File: src/rtl/riscv_pkg.sv
// Shared RISC-V definitions used by the fetch pipeline.
// Holds data width, instruction size, NOP encoding, reset PC and the IF/ID bundle.
package riscv_pkg;

  localparam int XLEN        = 32;
  localparam int INSTR_BYTES = 4;

  localparam logic [XLEN-1:0] NOP_INSTR        = 32'h0000_0013;
  localparam logic [XLEN-1:0] RESET_PC_DEFAULT = 32'h0000_0004;

  typedef struct packed {
    logic [XLEN-1:0] instr;
    logic [XLEN-1:0] pc;
    logic            valid;
  } if_id_t;

  typedef enum logic [1:0] {
    FETCH_ADV,
    FETCH_HOLD,
    FETCH_REDIRECT
  } fetch_act_e;

  function automatic logic [XLEN-1:0] word_align(
    input logic [XLEN-1:0] addr
  );
    return {addr[XLEN-1:2], 2'b00};
  endfunction

endpackage

File: src/rtl/instruction_fetch.sv
// Instruction fetch stage: issues word addresses to a registered imem and fills IF/ID.
// Ports: clk, rst_n (async low), stall_i, branch_taken_i/branch_target_i, imem_addr_o,
//        imem_word_i (one edge after address), if_id_instr_o/if_id_pc_o/if_id_valid_o.
module instruction_fetch
  import riscv_pkg::*;
#(
  parameter logic [XLEN-1:0] RESET_PC = RESET_PC_DEFAULT
) (
  input  logic            clk,
  input  logic            rst_n,
  input  logic            stall_i,
  input  logic            branch_taken_i,
  input  logic [XLEN-1:0] branch_target_i,
  output logic [XLEN-1:0] imem_addr_o,
  input  logic [XLEN-1:0] imem_word_i,
  output logic [XLEN-1:0] if_id_instr_o,
  output logic [XLEN-1:0] if_id_pc_o,
  output logic            if_id_valid_o
);

  logic [XLEN-1:0] pc_q, pc_d;
  logic [XLEN-1:0] resp_pc_q, resp_pc_d;
  logic            resp_valid_q, resp_valid_d;
  if_id_t          if_id_q, if_id_d;
  fetch_act_e      act;

  // Low target bits are dropped: fetch is always word aligned.
  logic unused_tgt_lo;
  assign unused_tgt_lo = ^branch_target_i[1:0];

  // Redirect outranks stall.
  always_comb begin
    if (branch_taken_i) begin
      act = FETCH_REDIRECT;
    end else if (stall_i) begin
      act = FETCH_HOLD;
    end else begin
      act = FETCH_ADV;
    end
  end

  // While held, re-issue the pending address so the
  // memory re-presents the same word on the next cycle.
  assign imem_addr_o =
    (act == FETCH_HOLD) ? resp_pc_q : pc_q;

  always_comb begin
    pc_d         = pc_q;
    resp_pc_d    = resp_pc_q;
    resp_valid_d = resp_valid_q;
    if_id_d      = if_id_q;
    unique case (act)
      FETCH_REDIRECT: begin
        pc_d          = word_align(branch_target_i);
        resp_valid_d  = 1'b0;
        if_id_d.valid = 1'b0;
        if_id_d.instr = NOP_INSTR;
      end
      FETCH_HOLD: begin
      end
      FETCH_ADV: begin
        pc_d          = pc_q + XLEN'(INSTR_BYTES);
        resp_pc_d     = pc_q;
        resp_valid_d  = 1'b1;
        if_id_d.pc    = resp_pc_q;
        if_id_d.valid = resp_valid_q;
        if_id_d.instr = resp_valid_q ? imem_word_i
                                     : NOP_INSTR;
      end
      default: begin
      end
    endcase
  end

  always_ff @(posedge clk or negedge rst_n) begin
    if (!rst_n) begin
      pc_q          <= RESET_PC;
      resp_pc_q     <= RESET_PC;
      resp_valid_q  <= 1'b0;
      if_id_q.instr <= NOP_INSTR;
      if_id_q.pc    <= '0;
      if_id_q.valid <= 1'b0;
    end else begin
      pc_q         <= pc_d;
      resp_pc_q    <= resp_pc_d;
      resp_valid_q <= resp_valid_d;
      if_id_q      <= if_id_d;
    end
  end

  assign if_id_instr_o = if_id_q.instr;
  assign if_id_pc_o    = if_id_q.pc;
  assign if_id_valid_o = if_id_q.valid;

endmodule

File: config.mk
export PLATFORM = ihp-sg13g2
export DESIGN_NAME = instruction_fetch
export DESIGN_NICKNAME = d
export VERILOG_FILES = /design/src/rtl/riscv_pkg.sv /design/src/rtl/instruction_fetch.sv
export SDC_FILE = /design/constraint.sdc
export NUM_CORES = 1
export LEC_CHECK = 0
export BUFFER_PORTS_ARGS = -buffer_cell sg13g2_buf_2
export CAP_MARGIN = 25
export CORE_UTILIZATION = 48
export DETAILED_ROUTE_END_ITERATION = 7
export PLACE_DENSITY = 0.78
export RECOVER_POWER = 50
export SETUP_SLACK_MARGIN = 0.15
export SLEW_MARGIN = 10
export SYNTH_ARGS = -nofsm -noshare
export SYNTH_HDL_FRONTEND = slang
export SYNTH_SLANG_ARGS = --single-unit
File: constraint.sdc
create_clock -name clk -period 1.27 [get_ports clk]
set_input_delay 0.1905 -clock clk [delete_from_list [all_inputs] [get_ports clk]]
set_output_delay 0.1905 -clock clk [all_outputs]
set_load 0.02 [all_outputs]
; Yosys cells after proc, flatten, opt, wreduce, memory -nomap -nowiden
; Cells that the tools add are included.
[classes]
mux = 8
reduce_logical = 2
n_eq_ne = 2
n_addsub = 1
[ops]
columns = op, n
row1 = one-hot mux 32 bit (2 select lines), 2
row2 = 2-to-1 mux 32 bit, 2
row3 = adder 32 x 3 -> 32 bit (second input constant), 1
row4 = one-hot mux 1 bit (2 select lines), 2
row5 = equality test 2 x 1 -> 1 bit (second input constant), 1
row6 = equality test 2 bit (second input constant), 1
row7 = zero test 2 bit, 1
row8 = 2-to-1 mux 2 bit, 1
row9 = nonzero test 2 bit, 1
row10 = 2-to-1 mux 1 bit, 1
[word_totals]
reg_bits = 130
input_bits = 68
output_inout_bits = 97

; Logic depth before layout (Yosys ltp)
; Gate-level depths: netlist of the first run.
[logic_depth]
depth_word = 4
mapped_depth = 7
mapped_depth_nobuf = 5

; Least setup slack after synthesis of the first run
; Ideal clock, no wire load.
[synth_path]
path_kind = register to register
start = register pc_q[7]
end = register pc_q[25]
slack_ps = -13
setup_ps = 128
n_path_buf = 2
stages_incl_launch_ff = 8
t_required_ps = 1142
arrival_time_ps = 1155
period_less_slack_ps = 1283
path_cell_list = dfrbpq_1 -> buf_8 -> nand4_1 -> nor4_2 -> buf_8 -> nand4_1 -> xor2_1 -> o21ai_1
[synth_between]
elab_chain_len = 2
[synth_lines]
columns = element, line_no
row1 = start: declaration, instruction_fetch.sv:21  ; logic [XLEN-1:0] pc_q, pc_d;
row2 = start signal: assignment, instruction_fetch.sv:84  ; pc_q <= pc_d;
row3 = adder 32 x 3 -> 32 bit, instruction_fetch.sv:62  ; pc_d = pc_q + XLEN'(INSTR_BYTES);
row4 = one-hot mux 32 bit (2 select lines), instruction_fetch.sv:52  ; unique case (act)
; No other way between the ends.
; A chain may end at the register's enable or synchronous reset.

; Worst setup path in the final report of the first run
[layout_path]
start = register pc_q[9]
end = register pc_q[21]
; Same word-level chain as after synthesis.

==> summary.md, run 1 <==
| Metric | Value |
|---|---|
| Wire per inst | 28.96 µm |
| Final setup viols | 1 |
| GRT Residual Overflow | 0 |
| DP Worst Slack | 12.97 ps |
| Crit path launch | pc_q[9]$_DFFE_PN0P_ |
| Failing checks | max-fanout violations, negative setup slack |
| Peak VDD IR | 0.007139 V |
| Initial antenna violation count | 0 |
| Well Taps | 0 |
| CP max FO | 7 |
| Syn Inst Count | 476 |
| Finished Core Util | 0.7136 |
| Yosys warning total | 1 |
| Setup TNS | -6.829 ps |
| Crit path DAT | 1520 ps |
| First-pass GRT wire length | 35090 µm |
| Core area | 20820 µm² |
| Sequential fraction of the synthesis area | 0.5989 |
| Fmax | 0.7832 GHz |
| Final Max Slew Viols | 0 |
| Via count | 4632 |
| Worst-path clk slew | 30 ps |
| Worst hold path class | input port to flip-flop |
| Critical-path cell list | nand4_1, nor4_2, buf_8, buf_1, nand4_1, xnor2_1, mux2_1 |
| Count leader, synth | dfrbpq_1 |
| Dominant cells by area after synthesis | dfrbpq_1 60%, mux2_1 16%, xor2_1 3.1% |
| Final Hold Viols | 0 |
| H-tree depth | 5 |
| Slowest CP cell | nor4_2 |
| CTS Buf Count | 49 |
| Multi-input gate area | 3549 µm² |
| Outcome | complete, but fails checks |
| Maxcap violations | 0 |
| Die width | 180.4 µm |
| Detailed Routing Iterations Pass 1 | 4 |
| Max stage delay on crit path | 210 ps |
| Leakage | 524.0 nW |
| Fillers | 870 |
| PnR worst setup slack | -6.829 ps |
| Syn_area_per_cell | 21.31 µm² |
| RR Endpoint | pc_q[21]$_DFFE_PN0P_ |
| Critical path capture point type | flip-flop |
| RSZ-0062 raised after global routing | true |
| Setup slack, reg-to-reg | -7 ps |
| Slew margin rel. | 0.9034 |
| P&R area growth vs syn | 46.47% |
| Worst setup path endpoint | pc_q[21]$_DFFE_PN0P_ |
| Hold depth | 3 |
| Crit-path most repeated cell | nand4_1 |
| Top FF cell, synth | dfrbpq_1 |
| Top post-synthesis cells by count | 124 x dfrbpq_1, 88 x mux2_1, 36 x buf_1, 36 x inv_1, 36 x nand2_1 |
| Synth Register Bits | 124 |
| Fin Clk Skew | 5.596 ps |
| Post-synth top area cell | dfrbpq_1 |
| Max-fanout violation count | 1 |
| Num ports | 165 |
| Worst hold margin | 20.32 ps |
| Antenna-violating nets left | 0 |
| Via density | 5.697 |
| CTS tree | built |
| Site Rows | 38 |
| Reg2reg start | pc_q[9]$_DFFE_PN0P_ |
| Largest net degree at the start of global routing | 17 |
| Clk sinks | 124 |
| Top cell type's share of synthesized area | 0.5989 |
| N_diodes | 0 |
| Post-DP HPWL | 15950 µm |
| Worst Max-Slew Pin Slew | 242.1 ps |
| Port Buffers | 158 |
| Critical Path RT | 1510 ps |
| Iter 0 DRT Violations | 221 |
| Final period util | 1.005 |
| CTS Root Cell | buf_8 |
| Final nets | 879 |
| CTS Buffer Depth | 3 |
| Tmin final | 1277 ps |
| Placer Congestion | 0.5770 |
| Drt drc | 0 |
| PwrDens | 875.6 nW/µm² |
| Worst reg2reg path depth | 7 |
| Placed cell areas | 12100 µm² |
| Cell Area, Synth | 10140 µm² |
| CP Class | flip-flop to flip-flop |
| Total GRT Usage | 0.09483 |
| Seq. cell area | 6082 µm² |
| Number of global-route vias before repair | 4916 |
| Worst-skew pair later-pin latency | 360 ps |
| Die area | 32540 µm² |
| Final instance area | 14860 µm² |
| Synth cell types | 29 |
| WL final | 23550 µm |
| Die height | 180.4 µm |
| Fraction of layout cells with a size suffix above 1 | 0.3260 |
| Critical Path Source Type | flip-flop |
| Initial Util | 0.4872 |
-- layout make-up --
class                   instances  share of cell area
clock buffers                  49              0.1012
clock inverters                 4            0.001465
inverters                      36             0.01331
multi-input cells             273              0.2389
flip-flops and latches        124              0.4093
tie cells                       4            0.001954
repair buffers                323              0.2339
-- per-layer routing --
metal | global-route usage | vias to the layer above | wire, µm | share of wire
Metal5 | 0 | - | 0 | 0
Metal4 | 0.002195 | 0 | 609 | 0.026
Metal3 | 0.1490 | 99 | 10300 | 0.44
Metal2 | 0.2384 | 2127 | 12630 | 0.54
Metal1 | - | 2406 | - | -
-- stage by stage --
step                total power, W  instances
floorplan                 0.006991        479
global placement          0.007600        683
detailed placement        0.007647        683
CTS                        0.01299        798
global route               0.01342        813
finish                     0.01301        813
-- worst max-delay path: cells and delay by family (launching register included) --
| family | cells | cell delay, ps |
|---|---|---|
| muxes | 1 | 130 |
| and+or+nand+nor | 3 | 520 |
| buffers and inverters | 2 | 210 |
| xor gates and xnor gates | 1 | 130 |
| DFF | 1 | 180 |
-- cell usage in the layout (no fill, tap or decap), types with 3 or more instances in the layout --
master / instances
buf_1: 78
dlygate4sd3_1: 50
mux2_1: 88
tielo: 4
nand3_1: 8
xnor2_1: 7
a21oi_1: 3
buf_8: 47
nor2_1: 7
nand2_1: 34
buf_2: 176
dfrbpq_1: 120
inv_1: 39
buf_16: 19
and2_1: 4
dfrbpq_2: 4
nand4_1: 16
nor3_1: 3
o21ai_1: 30
xor2_1: 22
a22oi_1: 29
-- worst min path at each step --
stage	start	to	slack, ps
final	imem_word_i[22]	if_id_instr_o[22]$_DFFE_PN0P_	20
after global routing	imem_word_i[22]	if_id_instr_o[22]$_DFFE_PN0P_	8
after CTS	branch_target_i[3]	pc_q[3]$_DFFE_PN0P_	2
after detailed placement	if_id_instr_o[0]$_DFFE_PN1P_	if_id_instr_o[0]$_DFFE_PN1P_	280
after global placement	if_id_instr_o[1]$_DFFE_PN1P_	if_id_instr_o[1]$_DFFE_PN1P_	270
after floorplan	if_id_instr_o[0]$_DFFE_PN1P_	if_id_instr_o[0]$_DFFE_PN1P_	260
-- report_power, final --
group / switching [W] / total [W] / internal, W
clock: 0.00146 / 0.00520 / 0.00373
combinational: 0.000758 / 0.00161 / 0.000847
sequential: 0.000231 / 0.00621 / 0.00598
total: 0.00245 / 0.0130 / 0.0106
-- what timing repair did --
| item | in CTS | in global routing |
|---|---|---|
| hold buffers | 49 | 1 |
| endpoints found under the setup margin | 44 | 53 |
| setup buffers | 13 | 14 |
| pin swaps | 13 | 16 |
| gates resized for setup | 24 | 37 |
| endpoints found under the hold margin | 49 | 1 |
-- sequential cells by signal, indices dropped and copies added (netlist names) --
register       count
if_id_instr_o     32
if_id_pc_o        30
if_id_valid_o      1
pc_q              30
resp_pc_q         30
resp_valid_q       1
-- kinds of logic (layout without fill, tap and decap cells) --
kind of cell | Yosys count | in the layout | synth area share
flops | 124 | 124 | 0.5989
buf+inv | 78 | 412 | 0.05474
compound gates | 64 | 64 | 0.06268
xor+xnor | 29 | 29 | 0.04150
other cells | 1 | 4 | 0.0007155
simple gates | 90 | 90 | 0.08014
mux | 90 | 90 | 0.1613
Power figures use the tool's default switching activity.
==> run 2, diff against run 1 <==
--- a/config.mk
+++ b/config.mk
@@ -8,6 +8,7 @@
 export BUFFER_PORTS_ARGS = -buffer_cell sg13g2_buf_2
 export CAP_MARGIN = 25
 export CORE_UTILIZATION = 48
+export CTS_CLUSTER_DIAMETER = 150
 export DETAILED_ROUTE_END_ITERATION = 7
 export PLACE_DENSITY = 0.78
 export RECOVER_POWER = 50
==> constraint.sdc (replaced) <==
create_clock -name clk -period 1.1 [get_ports clk]
set_input_delay 0.165 -clock clk [delete_from_list [all_inputs] [get_ports clk]]
set_output_delay 0.165 -clock clk [all_outputs]
set_load 0.02 [all_outputs]
==> summary.md, run 2 (synthesis gave the netlist of run 1 again) <==
| Metric | Value |
|---|---|
| Fin Clk Skew | 7.342 ps (was 5.596 ps) |
| Largest net degree at the start of global routing | 17 (unchanged) |
| GRT Residual Overflow | 0 (unchanged) |
| Metal4 wire length | 1578 µm (was 609 µm) |
| Total GRT Usage | 0.1091 (was 0.09483) |
| CTS Root Cell | buf_8 (unchanged) |
| Tmin final | 1333 ps (was 1277 ps) |
| Via count | 5244 (was 4632) |
| Port Buffers | 158 (unchanged) |
| Critical Path Source Type | flip-flop (unchanged) |
| Wire per inst | 32.20 µm (was 28.96 µm) |
| Well Taps | 0 (unchanged) |
| Final Max Slew Viols | 0 (unchanged) |
| Post-DP HPWL | 16750 µm (was 15950 µm) |
| First-pass GRT wire length | 40310 µm (was 35090 µm) |
| PwrDens | 958.1 nW/µm² (was 875.6 nW/µm²) |
| Peak VDD IR | 0.03711 V (was 0.007139 V) |
| Placed cell areas | 12450 µm² (was 12100 µm²) |
| Worst-path clk slew | 30 ps (about the same) |
| Clk sinks | 124 (unchanged) |
| WL Metal3 | 11110 µm (was 10300 µm) |
| Worst hold path class | input port to flip-flop (unchanged) |
| CP Class | flip-flop to flip-flop (unchanged) |
| WL final | 28330 µm (was 23550 µm) |
| Worst hold margin | 20.37 ps (was 20.32 ps) |
| Site Rows | 38 (unchanged) |
| Number of global-route vias before repair | 5272 (was 4916) |
| Initial antenna violation count | 0 (unchanged) |
| Initial Util | 0.4872 (unchanged) |
| Fraction of layout cells with a size suffix above 1 | 0.3614 (was 0.3260) |
| Core area | 20820 µm² (unchanged) |
| CTS Buffer Depth | 3 (unchanged) |
| Max FFs per register | 32 (unchanged) |
| Most frequent cells in the layout | 156 x buf_2, 104 x buf_1, 101 x dfrbpq_1 (was 176 x buf_2, 120 x dfrbpq_1, 88 x mux2_1) |
| Worst-skew pair later-pin latency | 360 ps (about the same) |
| CTS tree | built (unchanged) |
| Finished Core Util | 0.7836 (was 0.7136) |
| Die width | 180.4 µm (unchanged) |
| Outcome | complete, but fails checks (unchanged) |
| Final Power | 0.01563 W (was 0.01301 W) |
| RSZ-0062 raised after global routing | true (unchanged) |
| Final period util | 1.212 (was 1.005) |
| P&R area growth vs syn | 60.85% (was 46.47%) |
| Max-fanout violation count | 1 (unchanged) |
| Critical path capture point type | flip-flop (unchanged) |
| Antenna-violating nets left | 0 (unchanged) |
| WL Metal2 | 15650 µm (was 12630 µm) |
| CP max FO | 3 (was 7) |
| Via density | 5.959 (was 5.697) |
| Most common cell after layout, fill and taps aside | buf_2 (unchanged) |
| N_diodes | 0 (unchanged) |
| Die height | 180.4 µm (unchanged) |
| Drt drc | 0 (unchanged) |
| Iter 0 DRT Violations | 446 (was 221) |
| Detailed Routing Iterations Pass 1 | 5 (was 4) |
| Fmax | 0.7500 GHz (was 0.7832 GHz) |
| Slew margin rel. | 0.9002 (was 0.9034) |
| Final Hold Viols | 0 (unchanged) |
| Failing checks | max-fanout violations, negative setup slack (unchanged) |
| CTS Buf Count | 49 (unchanged) |
| Die area | 32540 µm² (unchanged) |
| Num ports | 165 (unchanged) |
| Final instance area | 16320 µm² (was 14860 µm²) |
| H-tree depth | 5 (unchanged) |
| DP Worst Slack | -149.0 ps (was 12.97 ps) |
| PnR worst setup slack | -233.4 ps (was -6.829 ps) |
| Final setup viols | 55 (was 1) |
| Crit path DAT | 1550 ps (was 1520 ps) |
| Final nets | 946 (was 879) |
| Leakage | 486.3 nW (was 524.0 nW) |
| Maxcap violations | 0 (unchanged) |
| Critical Path RT | 1310 ps (was 1510 ps) |
| Placer Congestion | 0.5830 (was 0.5770) |
| Worst Max-Slew Pin Slew | 250.3 ps (was 242.1 ps) |
[run 2: path summary, 6_finish.rpt]
| check | start | end | slack (ps) | cells past startpoint |
|---|---|---|---|---|
| min in group asynchronous | rst_n | pc_q[28]$_DFFE_PN0P_ | 280 | 2 |
| min reg2reg | if_id_instr_o[1]$_DFFE_PN1P_ | if_id_instr_o[1]$_DFFE_PN1P_ | 290 | 2 |
| max | pc_q[9]$_DFFE_PN0P_ | pc_q[15]$_DFFE_PN0P_ | -230 | 10 |
| max in group asynchronous | rst_n | if_id_instr_o[1]$_DFFE_PN1P_ | 240 | 4 |
| max reg2reg | pc_q[9]$_DFFE_PN0P_ | pc_q[15]$_DFFE_PN0P_ | -230 | 10 |
| min | branch_target_i[3] | pc_q[3]$_DFFE_PN0P_ | 20 | 2 |
[run 2: repair_timing]
action                                  4_1_cts  5_1_grt
gates resized for setup                     105       42
hold endpoints to repair                     58        2
pin swaps                                    11       16
endpoints found under the setup margin       55       57
hold buffers                                 58        2
setup buffers                                40       17
[run 2: metal layers]
| metal | share of wire | vias to the layer above | track usage |
|---|---|---|---|
| Metal3 | 0.39 | 211 | 0.1535 |
| Metal1 | - | 2548 | - |
| Metal2 | 0.55 | 2485 | 0.2937 |
| Metal5 | 0 | - | 0 |
| Metal4 | 0.056 | 0 | 0.006448 |
[run 2: cell type report]
cell class	count	area, µm²
clock buffers	49	1504
inverters	36	203.2
tie cells	4	29.03
fillers	699	4505
clock inverters	4	21.77
multi-input cells	273	3560
flip-flops and latches	124	6116
repair buffers	390	4883
[run 2: critical path, stage by stage (launching register included)]
cell      delay, ps
dfrbpq_1        180
nand4_1         180
buf_1           120
nor3_2          100
buf_2           110
buf_2            80
buf_8            70
buf_8            60
nand2_2          40
xor2_1          100
o21ai_1         140
[run 2: where the power goes]
| part | internal, W | switching [W] |
|---|---|---|
| Clock | 0.00431 | 0.00177 |
| Sequential | 0.00692 | 0.000290 |
| Combinational | 0.00132 | 0.00102 |
| Total | 0.0126 | 0.00308 |
[run 2: metrics by stage]
stage | setup TNS [ps] | cells
after floorplan | -1482 | 479
after global placement | -1625 | 710
after detailed placement | -3732 | 710
after CTS | -1771 | 861
after global routing | -8576 | 880
final | -5329 | 880
==> run 3, diff against run 2 <==
--- a/config.mk
+++ b/config.mk
@@ -13,6 +13,7 @@
 export PLACE_DENSITY = 0.78
 export RECOVER_POWER = 50
 export SETUP_SLACK_MARGIN = 0.15
+export SKIP_CTS_REPAIR_TIMING = 1
 export SLEW_MARGIN = 10
 export SYNTH_ARGS = -nofsm -noshare
 export SYNTH_HDL_FRONTEND = slang
==> summary.md, run 3 (synthesis gave the netlist of run 1 again) <==
| Metric | Value |
|---|---|
| Outcome | complete, but fails checks (unchanged) |
| Failing checks | negative hold slack, max-fanout violations, negative setup slack (was max-fanout violations, negative setup slack) |
| Maxcap violations | 0 (unchanged) |
| Crit path DAT | 1540 ps (was 1550 ps) |
| PnR worst setup slack | -203.8 ps (was -233.4 ps) |
| Initial antenna violation count | 0 (unchanged) |
| Critical path capture point type | flip-flop (unchanged) |
| Max-fanout violation count | 1 (unchanged) |
| Worst hold margin | -8.127 ps (was 20.37 ps) |
| Number of global-route vias before repair | 4638 (was 5272) |
| Die height | 180.4 µm (unchanged) |
| Fillers | 739 (was 699) |
| Pint | 0.01250 W (was 0.01256 W) |
| Detailed Routing Iterations Pass 1 | 4 (was 5) |
| GRT Residual Overflow | 0 (unchanged) |
| Worst reg2reg path depth | 7 (was 10) |
| Fraction of layout cells with a size suffix above 1 | 0.3579 (was 0.3614) |
| Slew margin rel. | 0.8981 (was 0.9002) |
| Total GRT Usage | 0.08904 (was 0.1091) |
| Core area | 20820 µm² (unchanged) |
| Worst Max-Slew Pin Slew | 255.4 ps (was 250.3 ps) |
| Critical Path RT | 1340 ps (was 1310 ps) |
| Initial Util | 0.4872 (unchanged) |
| Tmin final | 1304 ps (was 1333 ps) |
| Critical Path Source Type | flip-flop (unchanged) |
| Post-DP HPWL | 16750 µm (unchanged) |
| GR Util Metal4 | 0 (was 0.006448) |
| Leakage | 500.1 nW (was 486.3 nW) |
| Iter 0 DRT Violations | 315 (was 446) |
| DP Worst Slack | -149.0 ps (unchanged) |
| Multi-input gate area | 3554 µm² (was 3560 µm²) |
| GR Util Metal3 | 0.1427 (was 0.1535) |
| Psw | 0.003009 W (was 0.003076 W) |
| Peak VDD IR | 0.01015 V (was 0.03711 V) |
| Clock network power share | 0.390 (was 0.389) |
| Worst hold path class | input port to flip-flop (unchanged) |
| Largest net degree at the start of global routing | 17 (unchanged) |
| Metal2 usage | 0.2223 (was 0.2937) |
| Site Rows | 38 (unchanged) |
| Die width | 180.4 µm (unchanged) |
| Die area | 32540 µm² (unchanged) |
| Final period util | 1.185 (was 1.212) |
| CP Class | flip-flop to flip-flop (unchanged) |
| Drt drc | 0 (unchanged) |
| Gate power share | 0.145 (was 0.150) |
| Port Buffers | 158 (unchanged) |
| Setup TNS | -2606 ps (was -5329 ps) |
| Worst-path clk slew | 20 ps (was 30 ps) |
| Worst-skew pair later-pin latency | 360 ps (about the same) |
| Final setup viols | 28 (was 55) |
| Seq. cell area | 6118 µm² (was 6116 µm²) |
| Well Taps | 0 (unchanged) |
| Placer Congestion | 0.5830 (unchanged) |
| Via density | 5.895 (was 5.959) |
| Fin Clk Skew | 4.720 ps (was 7.342 ps) |
| Final Max Slew Viols | 0 (unchanged) |
| Wire per inst | 30.75 µm (was 32.20 µm) |
| PwrDens | 973.8 nW/µm² (was 958.1 nW/µm²) |
| Final nets | 921 (was 946) |
| Max FFs per register | 32 (unchanged) |
| Clk sinks | 124 (unchanged) |
| P&R area growth vs syn | 57.00% (was 60.85%) |
| CTS Root Cell | buf_8 (unchanged) |
| Hold depth | 3 (was 2) |
| CTS Buf Count | 49 (unchanged) |
| WL final | 26290 µm (was 28330 µm) |
| First-pass GRT wire length | 33080 µm (was 40310 µm) |
| CP max FO | 8 (was 3) |
| Most frequent cells in the layout | 148 x buf_2, 100 x dfrbpq_1, 97 x buf_8, 97 x buf_1, 87 x mux2_1 (was 156 x buf_2, 104 x buf_1, 101 x dfrbpq_1) |
| Share of power burned in registers | 0.465 (was 0.461) |
| CTS Buffer Depth | 3 (unchanged) |
| Sw Ratio | 0.1940 (was 0.1967) |
| Via count | 5040 (was 5244) |
| RSZ-0062 raised after global routing | true (unchanged) |
| N_diodes | 0 (unchanged) |
| Num ports | 165 (unchanged) |
| Fmax | 0.7670 GHz (was 0.7500 GHz) |
| CTS tree | built (unchanged) |
| Top Usage Layer GRT | Metal2 (unchanged) |
| H-tree depth | 5 (unchanged) |
| Antenna-violating nets left | 0 (unchanged) |
| Final Hold Viols | 3 (was 0) |
| Most common cell after layout, fill and taps aside | buf_2 (unchanged) |
-- run 3: critical path, stage by stage, from the launching register on --
cell and delay (ps):
dfrbpq_2 190, nand4_1 160, nor4_2 210, buf_8 130
buf_8 70, nand4_1 140, xnor2_1 150, mux2_1 130
-- run 3: power groups by stage --
stage	registers, W	logic (W)	clock network [W]
5_1_grt	0.00726	0.00239	0.00632
2_1_floorplan	0.00733	0.000755	0
6_report	0.00721	0.00224	0.00605
3_3_place_gp	0.00716	0.00167	0
3_5_place_dp	0.00719	0.00171	0
4_1_cts	0.00715	0.00173	0.00605
-- run 3: path summary, 6_finish.rpt --
path	end	slack, ps	start
worst min register to register	if_id_instr_o[1]$_DFFE_PN1P_	290	if_id_instr_o[1]$_DFFE_PN1P_
worst min-delay path	if_id_instr_o[13]$_DFFE_PN0P_	-8	imem_word_i[13]
worst max register to register	pc_q[22]$_DFFE_PN0P_	-200	pc_q[7]$_DFFE_PN0P_
min in group asynchronous	pc_q[27]$_DFFE_PN0P_	280	rst_n
max in group asynchronous	if_id_instr_o[4]$_DFFE_PN1P_	250	rst_n
worst max-delay path	pc_q[22]$_DFFE_PN0P_	-200	pc_q[7]$_DFFE_PN0P_
-- run 3: routing by layer --
layer,vias to the layer above,wire length (µm),part of all wire
Metal1,2495,-,-
Metal2,2379,14410,0.55
Metal3,162,10770,0.41
Metal4,4,1075,0.041
Metal5,-,26,0.00099
-- run 3: final cells by class --
class | instances | area share
Clock inverter | 4 | 0.001367
Multi-Input combinational cell | 273 | 0.2232
Sequential cell | 124 | 0.3841
Tie cell | 4 | 0.001823
Clock buffer | 49 | 0.09444
Timing Repair Buffer | 365 | 0.2823
Inverter | 36 | 0.01276
-- run 3: stage by stage --
step / hold slack, ps / area, µm² / total power, W / util / instances
floorplan: 237.2 / 10260 / 0.008086 / - / 479
global placement: 272.9 / 12450 / 0.008828 / 0.5977 / 710
detailed placement: 279.8 / 12450 / 0.008904 / 0.5977 / 710
CTS: -70.50 / 13970 / 0.01493 / 0.6710 / 763
global route: -29.29 / 15930 / 0.01597 / 0.7649 / 855
finish: -8.127 / 15930 / 0.01551 / 0.7649 / 855
